<file path="src/rtl/beep_sequencer.sv">
// beep_sequencer: arbitrates buzzer events and plays one beep pattern at a time.
// Event ids: 0 = interval change (1 kHz, 1 beep), 1 = skip (500 Hz, 2 beeps),
// 2 = finish (2 kHz, 3 long beeps). Fixed priority 2 > 1 > 0; finish preempts.
module beep_sequencer #(
    parameter int ON_TICKS   = 20,
    parameter int LONG_TICKS = 50,
    parameter int OFF_TICKS  = 10
) (
    input  logic       Clk,
    input  logic       reset,
    input  logic       tick,
    input  logic [2:0] req,
    input  logic       beep500,
    input  logic       beep1k,
    input  logic       beep2k,
    output logic       BuFreq,
    output logic       busy,
    output logic [2:0] ack,
    output logic [1:0] active_id
);

    localparam int MAX_A = (ON_TICKS > LONG_TICKS) ? ON_TICKS : LONG_TICKS;
    localparam int MAX_T = (MAX_A > OFF_TICKS) ? MAX_A : OFF_TICKS;
    localparam int TW    = (MAX_T > 1) ? $clog2(MAX_T) : 1;

    localparam logic [TW-1:0] ON_LAST   = TW'(ON_TICKS - 1);
    localparam logic [TW-1:0] LONG_LAST = TW'(LONG_TICKS - 1);
    localparam logic [TW-1:0] OFF_LAST  = TW'(OFF_TICKS - 1);

    typedef enum logic [1:0] {IDLE, ON, OFF} state_t;

    state_t        state, state_n;
    logic [2:0]    pending, pending_n;
    logic [2:0]    ack_n;
    logic [1:0]    id_n;
    logic [TW-1:0] tcnt, tcnt_n;
    logic [1:0]    bcnt, bcnt_n;

    logic          playing2;
    logic [2:0]    req_eff;
    logic [2:0]    cand;
    logic [1:0]    grant_id;
    logic [TW-1:0] phase_last;
    logic          phase_end;
    logic          do_grant;

    // State register; async reset silences the buzzer immediately.
    always_ff @(posedge Clk or posedge reset) begin
        if (reset) begin
            state     <= IDLE;
            pending   <= 3'b000;
            tcnt      <= '0;
            bcnt      <= 2'd0;
            ack       <= 3'b000;
            active_id <= 2'd3;
        end else begin
            state     <= state_n;
            pending   <= pending_n;
            tcnt      <= tcnt_n;
            bcnt      <= bcnt_n;
            ack       <= ack_n;
            active_id <= id_n;
        end
    end

    // Next-state: arbitration, phase timing, preemption and pending bookkeeping.
    always_comb begin
        state_n   = state;
        tcnt_n    = tcnt;
        bcnt_n    = bcnt;
        id_n      = active_id;
        ack_n     = 3'b000;
        do_grant  = 1'b0;

        // A finish request during a finish pattern is dropped entirely.
        playing2  = (state != IDLE) && (active_id == 2'd2);
        req_eff   = req & {~playing2, 2'b11};
        cand      = pending | req_eff;
        pending_n = pending | req_eff;

        if (cand[2])      grant_id = 2'd2;
        else if (cand[1]) grant_id = 2'd1;
        else              grant_id = 2'd0;

        if (state == ON) phase_last = (active_id == 2'd2) ? LONG_LAST : ON_LAST;
        else             phase_last = OFF_LAST;
        phase_end = tick && (tcnt == phase_last);

        case (state)
            IDLE: begin
                if (|cand) do_grant = 1'b1;
            end
            ON: begin
                if (req_eff[2] && active_id != 2'd2) begin
                    do_grant = 1'b1;
                end else if (phase_end) begin
                    state_n = OFF;
                    tcnt_n  = '0;
                end else if (tick) begin
                    tcnt_n = tcnt + TW'(1);
                end
            end
            OFF: begin
                if (req_eff[2] && active_id != 2'd2) begin
                    do_grant = 1'b1;
                end else if (phase_end) begin
                    // Beep count per id is id+1: this was the last beep when bcnt == id.
                    if (bcnt == active_id) begin
                        if (|cand) begin
                            do_grant = 1'b1;
                        end else begin
                            state_n = IDLE;
                            id_n    = 2'd3;
                            tcnt_n  = '0;
                            bcnt_n  = 2'd0;
                        end
                    end else begin
                        state_n = ON;
                        tcnt_n  = '0;
                        bcnt_n  = bcnt + 2'd1;
                    end
                end else if (tick) begin
                    tcnt_n = tcnt + TW'(1);
                end
            end
            default: begin
                state_n = IDLE;
                id_n    = 2'd3;
            end
        endcase

        if (do_grant) begin
            state_n             = ON;
            id_n                = grant_id;
            tcnt_n              = '0;
            bcnt_n              = 2'd0;
            ack_n[grant_id]     = 1'b1;
            pending_n[grant_id] = 1'b0;
            if (grant_id == 2'd2) pending_n = 3'b000;
        end
    end

    // Buzzer output: tone of the playing id while ON, silent otherwise.
    always_comb begin
        BuFreq = 1'b0;
        if (state == ON) begin
            case (active_id)
                2'd0:    BuFreq = beep1k;
                2'd1:    BuFreq = beep500;
                2'd2:    BuFreq = beep2k;
                default: BuFreq = 1'b0;
            endcase
        end
    end

    assign busy = (state != IDLE);

endmodule

</file>
<file path="config.mk">
export PLATFORM = ihp-sg13g2
export DESIGN_NAME = beep_sequencer
export DESIGN_NICKNAME = d
export VERILOG_FILES = /design/src/rtl/beep_sequencer.sv
export SDC_FILE = /design/constraint.sdc
export NUM_CORES = 1
export LEC_CHECK = 0
export BUFFER_PORTS_ARGS = -buffer_cell sg13g2_buf_4
export CAP_MARGIN = 20
export CORE_ASPECT_RATIO = 1.1
export CORE_MARGIN = 25
export CORE_UTILIZATION = 35
export CTS_BUF_LIST = sg13g2_buf_16
export CTS_CLUSTER_DIAMETER = 100
export DETAILED_ROUTE_END_ITERATION = 6
export PLACE_DENSITY = 0.55
export SYNTH_ARGS = -nofsm -noshare
export SYNTH_HDL_FRONTEND = slang
export SYNTH_SLANG_ARGS = --single-unit
</file>
<file path="constraint.sdc">
create_clock -name Clk -period 2.6 [get_ports Clk]
set_input_delay 0.78 -clock Clk [delete_from_list [all_inputs] [get_ports Clk]]
set_output_delay 0.78 -clock Clk [all_outputs]
set_load 0.03 [all_outputs]
</file>
### After elaboration in Yosys (flattened, before gate mapping)

Cells that the tools add are included.

* flip-flop bits (word level): 18
* bits in latches: 0
* bits in writable memories: 0
* bits in read-only memories: 0
* bits of input ports: 9
* memories kept: 0

* add/sub/neg operators: 2
* multiply operators: 0
* divide/modulo/power cells: 0
* order comparisons: 2
* eq/ne operators: 20
* shifts and indexed selects: 0
* muxes and demuxes: 45
* bitwise operators: 5
* reduce and logical (&&, ||, !) cells: 16

Operators by type and width (number)
* two-way mux 6 bit: 10
* two-way mux 2 bit: 18
* inequality test 3 bit (second input constant): 7
* one-hot mux 6 bit (2 select lines): 1
* two-way mux 3 bit: 3
* two-way mux 1 bit: 8
* AND reduction 4 bit: 2
* adder 6 x 1 -> 6 bit (second input constant): 1
* AND 3 bit: 2
* equality test 2 bit (second input constant): 3
* equality test 6 bit: 1
* inequality test 2 bit (second input constant): 3
* one-hot mux 1 bit (3 select lines): 2
* one-hot mux 2 bit (3 select lines): 1
* AND reduction 6 bit: 1
* nonzero test 2 bit: 3
* inequality test 5 bit (second input constant): 1
* AND reduction 5 bit: 1
* equality test 2 x 1 -> 1 bit (second input constant): 2
* logical AND 1 bit: 4
* logical NOT 2 bit: 2
* inequality test 4 bit (second input constant): 1
* one-hot mux 2 bit (2 select lines): 1
* less-than comparator 2 x 3 -> 1 bit (second input constant): 1
* other kinds (11): 11

### Longest topological paths before layout

Gate-level depths: netlist of the first run.

* depth in word-level cells: 15
* mapped depth: 8
* gate-level depth less buffers: 6

### Worst setup path before layout of the first run

OpenSTA, ideal clock, no wires.

* kind: input-to-output
* start: in beep2k
* end: out BuFreq
* arrival time: 1.141 ns
* data required time: 1.820 ns
* setup slack: 0.679 ns
* cell stages on the path: 3
* cell sequence: mux2_1 a22oi_1 nor2_1

* longest elaborated chain between the ends: 2

RTL lines
* start, declared: line 15 `input logic beep2k,`
* one-hot mux 1 bit (3 select lines): line 147 `case (active_id)`
* two-way mux 1 bit: line 146 `if (state == ON) begin`
* end, declared: line 16 `output logic BuFreq,`

No other way between the ends.

### Worst setup path in the final report of the first run

Same ends and word-level chain as after synthesis.

==> results.txt, run 1 <==
The run finished with clean final reports. The clock arrives with 2.80 ps of skew. The number of library cell types mapped by synthesis came out at 34.

The hold buffer count at cts came out at 0. The fraction of the core area covered by cells at the end of the flow is 43.3%. The post-synthesis cell area came out at 0.00212 mm^2. The y dimension of the die is 132 um. STA classifies the critical path startpoint as an input pin. The post-route total power is 1.13 mW.

The final routed DRC violation total came out at 0. The number of H-tree levels came out at 2. The leftover overflow at the end of global routing came out at 0. In the global route stage, overall resource usage came out at 3.38%. Once detail routing completed, the nets flagged for antenna violations numbered 0. The synthesized netlist net count is 150. Of all cell types, the one taking the most synthesized area is sg13g2_dfrbpq_1. The TritonCTS clock tree is built. The length of routed wiring on Metal2 came out at 2.08 mm. Entering global routing, the biggest net connects 9 pins. In this run the tool buffered the top-level ports with 15 buffer cells. By startpoint and endpoint, the worst setup path is classified as input pin to output port. After technology mapping, the gate count stands at 141. The number of global-route vias before repair is 1090. The worst endpoint data arrival time is 1200 ps. The layout filler cell count is 378. The critical path's largest stage delay came out at 120 ps. In this run the worst path has a maximum fanout of 1.

The max-slew violation count is 0. At the placement stage, the worst setup path has a slack of 605 ps. The headroom to the max-slew limit came out at 89.0%. The family with the most delay on the worst path is buffers and inverters. The number of optimization iterations in the first detailed-route pass came out at 4. The wire length per cell after detailed routing is 23.5 um. The worst setup path is captured at an output port. The share of the yosys chip area belonging to registers came out at 41.7%. The min-delay analysis places its worst path in the category register to register. The die area is 0.0163 mm^2. Clock tree synthesis found a total of 18 sinks.

Setup repair after global routing left no endpoint under its margin. Tap insertion was completed with 0 tapcells. Based on the critical path, the design can be clocked at up to 504 MHz. The static leakage came out at 218 nW. Walking the worst path, the cells encountered are buf_4 -> mux2_1 -> a22oi_1 -> nor2_1 -> buf_4.

The worst setup slack after layout is 616 ps. Relative to the synthesized area, the layout overhead comes to 19.3%. Across the VDD grid, the largest voltage drop is 3.52 mV. The dominant register cell in the synthesized netlist is sg13g2_dfrbpq_1. The synthesized design devotes to its leading area cell type 41.7% of total area.

Clock-pin slew was measured on the worst setup and hold paths at 20 ps. The number of warnings printed during yosys synthesis came out at 1. At the pin with the least slew margin, the transition time is 277 ps. The first-pass GRT wire length came out at 6.45 mm. The count of endpoints failing hold in the final timing report is 0.

The power density relative to cell area came out at 446 mW/mm^2. The number of I/O pins is 16. The wire length on Metal3 is 1.72 mm.

The commonest cells after synthesis are 18 x sg13g2_dfrbpq_1, 18 x sg13g2_nor2_1, 13 x sg13g2_inv_1. The number of inserted diodes is 0. The final cycle utilization of the critical path is 76.3%. The number of CTS-inserted buffers came out at 5. The number of max-fanout violations in the final report was 0. The per-instance average area after synthesis is 15.0 um^2. The count of state elements after synthesis came out at 18. The floorplan die width came out at 124 um. The largest individual stage delay along the critical path comes from the cell sg13g2_buf_4. The post-cts gate resize count is 0. The first routing iteration left 55 violations.

The via density per instance came out at 6.35. The required time of the worst setup path came out at 1820 ps. After synthesis, the cell types taking the most area are sg13g2_dfrbpq_1 42%, sg13g2_nor2_1 6.2%, sg13g2_a21oi_1 4.7%. The top routing layer in use is Metal4. Of the cells placed in the final design, the portion with a size suffix greater than 1 is 19.5%.

The area of the core region came out at 0.00583 mm^2. The most used cell along the critical path is sg13g2_buf_4. The initialized floorplan defines 21 standard-cell rows. The net count of the finished layout is 173. Across all layers, the routed design uses 1042 vias. The clock tree root buffer cell is sg13g2_buf_16.

The sum of negative setup slack is 0 ps. The routed design uses 62 um of Metal4 wire. The tool flagged a number of max-cap violations equal to 0. The buffers plus inverters on the worst setup path came out at 2. The number of antenna violations at the first check in global routing came out at 0. The post-CTS setup buffer count came out at 0.

The buffer depth of the longest clock path is 2. The final wirelength came out at 3.86 mm. The initial core utilization is 36.3%.

At the end of routability-driven placement, the weighted congestion stood at 0.497. The post-detailed-placement half-perimeter wirelength came out at 3.08 mm. The worst hold margin came out at 288 ps. Setup violations remaining at the end of the flow were counted as 0. The post-layout minimum cycle time is 1980 ps. At the later pin of the worst-skew pair, clock insertion delay measures 130 ps.
[stage by stage]
step | area [um^2] | std cells
floorplan | 2120 | 141
global placement | 2290 | 157
detailed placement | 2290 | 157
CTS | 2520 | 164
global route | 2520 | 164
finish | 2520 | 164
[cells by family (layout without fill, tap and decap cells)]
logic type	count (synthesis)	in the layout	share of synthesized area, %
flops	18	18	41.7
mux	4	4	3.43
xor+xnor	2	2	1.37
compound gates	33	33	16.3
simple gates	67	67	29.9
buf+inv	17	40	7.29
[power breakdown]
group | switching (mW) | total [mW] | internal [mW]
combinational | 0.134 | 0.237 | 0.103
sequential | 0.0459 | 0.511 | 0.465
clock | 0.0963 | 0.378 | 0.282
[layout by cell type, fill, tap and decap left out, types with 6 or more instances in the layout]
master	n
sg13g2_dfrbpq_1	18
sg13g2_a21oi_1	11
sg13g2_inv_1	15
sg13g2_o21ai_1	11
sg13g2_buf_4	15
sg13g2_nor2_1	18
sg13g2_nand2_1	6
[layer usage]
layer,track usage (%),up-vias
Metal1,-,548
Metal2,8.57,481
Metal3,5.32,13
Metal4,0,0
Metal5,0,-
[worst paths after layout]
path | to | slack, ps | cells after the start | from
worst max-delay path | BuFreq | 620 | 5 | beep2k
worst min register to register | ack[0]$_DFF_PP0_ | 290 | 1 | pending[1]$_DFF_PP0_
min in group asynchronous | pending[2]$_DFF_PP0_ | 950 | 2 | reset
max in group asynchronous | active_id[0]$_DFFE_PP1P_ | 1350 | 3 | reset
worst min-delay path | ack[0]$_DFF_PP0_ | 290 | 1 | pending[1]$_DFF_PP0_
worst max register to register | state[1]$_DFFE_PP0P_ | 1220 | 7 | state[0]$_DFFE_PP0P_
[flip-flops by register name, indices dropped and copies added (netlist names)]
signal and count:
ack 3, tcnt 6, pending 3, bcnt 2
active_id 2, state 2
[final cells by class]
cell class	instances	area, um^2	area share [%]
sequential	18	882	34.9
multi-input combinational	106	1080	42.8
inverter	13	70.8	2.80
timing repair buffer	20	254	10.1
clock inverter	2	10.9	0.431
clock buffer	5	227	8.99
Power figures use the tool's default switching activity.
==> run 2, diff against run 1 <==
Settings changed: ABC_AREA set to 1.
Clock period 2.6 ns to 1.85 ns, I/O delays scaled along.
==> results.txt, run 2 <==
The flow ran to the end, and the final reports show no timing, DRC or antenna violations. The count of cells along the worst hold path came out at 2. The area share of the largest cell type after synthesis is 42.6%. The count of vias placed by the detailed router is 939. The final routed DRC violation total came out at 0. The class of the most critical hold timing path is register to register. The max-slew violation count is 0. The tap cell count came out at 0.

The number of max-fanout violations in the final report is 0. The mux contribution to synthesized area is 0%. The most common cell in the synthesized netlist is sg13g2_nor2_1. The number of global-route vias before repair came to 987. The post-synthesis simple-gate area fraction is 34.2%.

Setup total negative slack on the finished layout was measured at 0 ps. The area of the core region is 0.00548 mm^2. In the synthesized netlist, the cells that appear most often are 23 x sg13g2_nor2_1, 20 x sg13g2_inv_1, 18 x sg13g2_dfrbpq_1. The number of inserted diodes is 0. The most area-hungry cell type in the Yosys netlist is sg13g2_dfrbpq_1. Traced cell by cell, the critical path runs through buf_4 -> inv_1 -> nand2b_2 -> nor2b_2 -> nor2b_2 -> inv_2 -> a21oi_2 -> inv_2 -> nor3_2 -> nand2_2 -> nor2_1 -> nand2_2 -> o21ai_1.

The register with the most flip-flops in the layout has 6 of them. The count of endpoints failing hold in the final timing report came out at 0. In the synthesized netlist the dominant register cell turns out to be sg13g2_dfrbpq_1. The max-cap check violation count is 0. The final wirelength came out at 3.47 mm.

The number of instances in the synthesized netlist is 149. The number of CTS-inserted buffers is 5. The leftover overflow at the end of global routing came out at 0.

The worst reg2reg path depth is 11. The layout filler cell count came out at 347. The compound-cell area share of the yosys netlist is 10.2%.

The die covers 0.0161 mm^2. The row count came out at 20. Ranked by total cell area, the synthesized netlist is headed by sg13g2_dfrbpq_1 43%, sg13g2_nor2_1 8.1%, sg13g2_nand2_2 5.8%.

The floorplan die width came out at 123 um. The count of state elements after synthesis is 18. The required time of the worst setup path came out at 1850 ps. The worst-case clock skew came out at 1.41 ps.

The largest registers in the layout are tcnt: 6 flops, ack: 3 flops, pending: 3 flops. Setup repair after global routing left no endpoint under its margin. After detailed routing, the average wire length per cell comes to 19.9 um. The worst setup path is captured at a register.

The initial utilization of the core area, before any placement, comes to 37.8%. The global routing usage on Metal3 came out at 4.97%. The static leakage came out at 198 nW. The post-cts gate resize count came out at 0.

The worst path in the final design needs a cycle of 1650 ps, including I/O delays and setup. For this run, the total global-route usage over all layers was measured as 3.15%. The number of nets handed over by synthesis was 158. The post-synthesis cell area is 0.00207 mm^2. The footprint of the multi-input gates is 0.00101 mm^2. Leaving out fill and tap cells, the most frequent cell in the layout is sg13g2_nor2_1. At the worst endpoint, the arrival time is 1650 ps.

The final cycle utilization of the critical path came out at 89.2%. The number of I/O pins is 16. The achievable clock frequency is 606 MHz. The critical path is of the input pin to register type.

After legalization and detailed placement, the total HPWL measured 2.87 mm. The worst pin sits at a relative slew slack of 89.9%. The number of nets in the finished design is 183.

The Metal4 layer usage reported by global route is 0%. The actual transition at the worst max-transition pin came out at 252 ps. VDD sags by at most 7.31 mV. The post-route total power came out at 2.13 mW. At the end of routability-driven placement, the weighted congestion stood at 0.474.

The maximum number of pins on one net before global-route repair came out at 9. Among all stages on the critical path, the largest delay is contributed by sg13g2_nor3_2. The y dimension of the die came out at 131 um. The cell total after placement came out at 167.

The fraction of the core area covered by cells at the end of the flow is 46.2%. The worst hold margin came out at 304 ps. The clock tree root buffer cell is sg13g2_buf_16. The per-instance average area after synthesis is 13.9 um^2. The clock sink count is 18. The critical path's largest stage delay is 230 ps. The netlist uses 24 different library cells.

The dominant combinational cell family by area after synthesis is simple AND/OR/NAND/NOR gates. The number of antenna violations at the first check in global routing came to 0. The signed area change from the synthesized netlist to the final layout came out at 22.3%. During placement, the flow inserted port buffers numbering 15.

The share of the yosys chip area belonging to registers came out at 42.6%. In the final layout, the share of cells above drive strength 1 is 28.7%. The detail route stage leaves a number of antenna-violating nets equal to 0. After clock tree synthesis, the clock-pin slew on the worst setup and hold paths is 20 ps. The hold buffer count at cts came out at 0. The type of element launching the critical path is an input pin.

The number of DRC markers in iteration 0 came out at 32. In this run the worst path has a maximum fanout of 7. CTS built an H-tree with a depth of 2. After clock tree synthesis, the setup repair step added 0 buffers.

The xor/xnor cell area share of the yosys netlist came out at 4.21%. The final count of negative-setup-slack endpoints came out at 0. Dividing total power by cell area gives a power density of 842 mW/mm^2. The top register by number of flip-flops is tcnt. The clock network latency to the later pin of the worst-skew pair came out at 130 ps.

The via density per instance is 5.40. The first-pass GRT wire length is 5.81 mm. Across the whole layout, storage elements account for 882 um^2. Global routing consumed, on the Metal2 layer, 7.98% of the routing resources.

The layer carrying the most global-route usage is Metal2. The number of warnings printed during yosys synthesis is 1. The number of non-filler instances in the completed layout came out at 174. TritonCTS built the clock tree.

The number of optimization iterations in the first detailed-route pass is 4. The buffer depth of the longest clock path came out at 2. In the layout the commonest cells are 23 x sg13g2_nor2_1, 22 x sg13g2_inv_1, 18 x sg13g2_dfrbpq_1, 16 x sg13g2_buf_4, 13 x sg13g2_nand2_1.
run 2: cell types whose count changed after synthesis, moves of 4 or more:
cell            previous run  this run
sg13g2_inv_1              13        20
sg13g2_mux2_1              4         0
sg13g2_nand2_1             6        13
sg13g2_nand2_2             1        11
sg13g2_nand3_1             5        11
sg13g2_nor2_1             18        23
sg13g2_nor3_1              5         1
sg13g2_xnor2_1             2         6
run 2: through the flow:
| stage | instance area (um^2) | setup slack [ps] |
|---|---|---|
| after floorplan | 2070 | 305 |
| after global placement | 2290 | 117 |
| after detailed placement | 2290 | 66.6 |
| after CTS | 2530 | 197 |
| after global routing | 2530 | 73.2 |
| final | 2530 | 200 |
run 2: per-layer routing:
layer	wire length [um]	vias up
Metal3	1470	8
Metal4	18	0
Metal2	1980	403
Metal1	-	528
Metal5	0	-
run 2: worst max-delay path, delay by kind of cell:
kind            cells  cell delay, ps
compound gates      2             130
buf+inv             4             210
simple gates        7             760
run 2: worst paths after layout:
path | startpoint | end | slack (ps)
worst max-delay path | req[1] | tcnt[4]$_DFFE_PP0P_ | 200
worst min-delay path | pending[0]$_DFF_PP0_ | pending[0]$_DFF_PP0_ | 300
worst max register to register | active_id[0]$_DFFE_PP1P_ | tcnt[4]$_DFFE_PP0P_ | 380
worst min register to register | pending[0]$_DFF_PP0_ | pending[0]$_DFF_PP0_ | 300
max in group asynchronous | reset | tcnt[4]$_DFFE_PP0P_ | 880
min in group asynchronous | reset | active_id[1]$_DFFE_PP1P_ | 670
run 2: layout make-up:
class                   count  area share [%]
inverters                  24            5.73
clock buffers               5            8.96
repair buffers             20            10.3
multi-input cells         105            39.7
clock inverters             2           0.430
flip-flops and latches     18            34.8
run 2: power breakdown:
group	switching, mW	internal (mW)	total [mW]
Clock	0.129	0.396	0.525
Combinational	0.460	0.317	0.777
Sequential	0.0787	0.750	0.829
Total	0.668	1.46	2.13
run 2: cell families (layout without fill, tap and decap cells):
group / Yosys count / count (layout)
xor gates and xnor gates: 6 / 6
buffers and inverters: 26 / 51
AOI/OAI and AO/OA: 21 / 21
and+or+nand+nor: 78 / 78
DFF: 18 / 18
==> run 3, diff against run 2 <==
Settings changed: CORE_AREA set to 25 25 88 91, CORE_ASPECT_RATIO 1.1 to not set, CORE_MARGIN 25 to not set, CORE_UTILIZATION 35 to not set, DIE_AREA set to 0 0 113 116, PLACE_DENSITY 0.55 to 0.77.
==> results.txt, run 3 (synthesized netlist as in run 2, its figures left out) <==
The max-slew violation count came out at 0. After clock tree synthesis, the clock-pin slew on the worst setup and hold paths is 20 ps. Dividing the final minimum period by the clock period gives 91.1%. Leaving out fill and tap cells, the most frequent cells in the layout are 23 x sg13g2_nor2_1, 22 x sg13g2_inv_1, 18 x sg13g2_dfrbpq_1, 15 x sg13g2_buf_4, 13 x sg13g2_nand2_1.

The worst setup path is of the input pin to register kind. The post-route antenna net violation count came out at 0. The number of CTS-inserted buffers came out at 5.

The number of antenna violations at the first check in global routing is 0. The setup check on the worst reg-to-reg path leaves a slack of 280 ps. The length of routed wiring on Metal2 came out at 2.10 mm. The global placement routability congestion came out at 0.527. The TritonCTS clock tree is built. The global-route usage over all layers came out at 4.37%.

The final count of negative-setup-slack endpoints is 0. The number of global-route vias before repair came out at 1015. The initial core utilization came out at 51.6%. The largest voltage drop on the vdd net came out at 9.44 mV. The buffer depth of the longest clock path is 2. The worst hold path belongs to the class register to register. The routed layout has 981 vias. Once detailed placement completed, the half-perimeter wirelength came to 2.91 mm.

The worst reg2reg path startpoint is active_id[0]$_DFFE_PP1P_. The number of DRC markers in iteration 0 is 67. In this run the static leakage power is 110 nW. The Metal4 layer usage reported by global route came out at 0%. The area of the core region came out at 0.00401 mm^2. Tracing the worst setup path back leads to its startpoint at req[1]. The flip-flop count of the largest register, all copies and words added is 6. The tap cell count is 0.

The worst-case clock skew is 1.19 ps. The number of nets in the finished design came out at 183. The number of inserted diodes came out at 0. Setup repair after global routing left no endpoint under its margin. The number of non-filler instances in the completed layout came out at 174.

The number of I/O pins came out at 16. The worst endpoint data arrival time came out at 1690 ps. The number of max-fanout violations in the final report was 0. The leftover overflow at the end of global routing came out at 0. The worst setup path is captured at a register. The clock net in this run drives a total of 18 sinks.

The global routing usage on Metal2 is 11.6%. The count of buffers inserted at the top-level ports came out at 15. The largest driver fanout on the critical path came out at 7.

The number of hold buffers added after CTS was 0. Cells with a size suffix above 1 make up 28.7% of the layout. The actual transition at the worst max-transition pin came out at 264 ps.

The power density relative to cell area is 849 mW/mm^2. The y dimension of the die is 116 um. The top register by number of flip-flops is tcnt.

The layout has 216 filler cells. The post-route total power came out at 2.15 mW. The via density per instance came out at 5.64. The sum of negative setup slack is 0 ps. The wire length on Metal3 came out at 1.49 mm.

The final routed DRC violation total is 0. The wire length per cell after detailed routing is 21.1 um. The row count came out at 17. The first-pass GRT wire length came out at 6.15 mm. After detailed routing, the Metal4 layer carries 91 um of wire. The max-cap check violation count is 0. The global routing usage on Metal3 came out at 6.35%. The flow ran to the end, and the final reports show no timing, DRC or antenna violations.

The headroom to the max-slew limit came out at 89.5%. Post-CTS timing repair inserted 0 buffers for setup. Including well taps, the total number of placed cells is 167. The required time of the worst setup path is 1850 ps.

The count of endpoints failing hold in the final timing report came out at 0. The floorplan die width came out at 113 um. The largest registers in the layout are tcnt: 6 flops, ack: 3 flops, pending: 3 flops. CTS placed an instance of sg13g2_buf_16 at the clock tree root. The die area came out at 0.0131 mm^2. The signed area change from the synthesized netlist to the final layout is 22.0%.

The post-cts gate resize count came out at 0. The maximum number of pins on one net before global-route repair came out at 9. The hold path startpoint is pending[0]$_DFF_PP0_.

The post-layout minimum cycle time is 1690 ps. The type of element launching the critical path is an input pin. The final wirelength is 3.68 mm. The number of optimization iterations in the first detailed-route pass is 4. The achievable clock frequency came out at 593 MHz. The number of H-tree levels came out at 2. The clock network latency to the later pin of the worst-skew pair came out at 130 ps.

The most common cell after layout, fill and taps aside is sg13g2_nor2_1. The global routing stage identified its most utilized layer as Metal2.
## run 3: cell count changes in the layout (fill, tap and decap cells not counted)
cell | previous run | this run
sg13g2_buf_2 | 0 | 1
sg13g2_buf_4 | 16 | 15
## run 3: final timing paths
kind | to | cells after the start
setup reg to reg | tcnt[5]$_DFFE_PP0P_ | 11
setup / recovery | tcnt[5]$_DFFE_PP0P_ | 13
min in group asynchronous | bcnt[0]$_DFFE_PP0P_ | 2
hold / removal | pending[0]$_DFF_PP0_ | 2
hold reg to reg | pending[0]$_DFF_PP0_ | 2
max in group asynchronous | tcnt[4]$_DFFE_PP0P_ | 3
## run 3: critical path, cell delays in order
cell	delay, ps
sg13g2_buf_4	60
sg13g2_inv_1	40
sg13g2_nand2b_2	50
sg13g2_nor2b_2	30
sg13g2_nor2b_2	90
sg13g2_nor2_1	140
sg13g2_nor2b_2	180
sg13g2_nor2_1	70
sg13g2_nand2_1	40
sg13g2_nor2b_2	180
sg13g2_buf_2	160
sg13g2_nand2_2	60
sg13g2_o21ai_1	40
## run 3: power breakdown
part | switching, mW | internal, mW
clock network | 0.136 | 0.396
logic | 0.472 | 0.310
registers | 0.0812 | 0.750
## run 3: layout make-up
type / count / area (um^2) / area share, %
inverter: 24 / 145 / 5.75
sequential: 18 / 882 / 34.9
clock inverter: 2 / 10.9 / 0.431
multi-input combinational: 105 / 1010 / 39.8
clock buffer: 5 / 227 / 8.98
timing repair buffer: 20 / 256 / 10.1
## run 3: per-stage QoR
stage	hold slack [ps]	util, %	instance area, um^2	setup slack (ps)
after floorplan	279	-	2070	305
after global placement	299	57.1	2290	104
after detailed placement	298	57.1	2290	37.1
after CTS	306	63.0	2530	190
after global routing	326	63.0	2530	92.8
final	307	63.0	2530	164
## run 3: layer usage
layer | up-vias | share of wire (%)
Metal1 | 535 | -
Metal3 | 20 | 40
Metal5 | - | 0
Metal4 | 0 | 2.5
Metal2 | 426 | 57
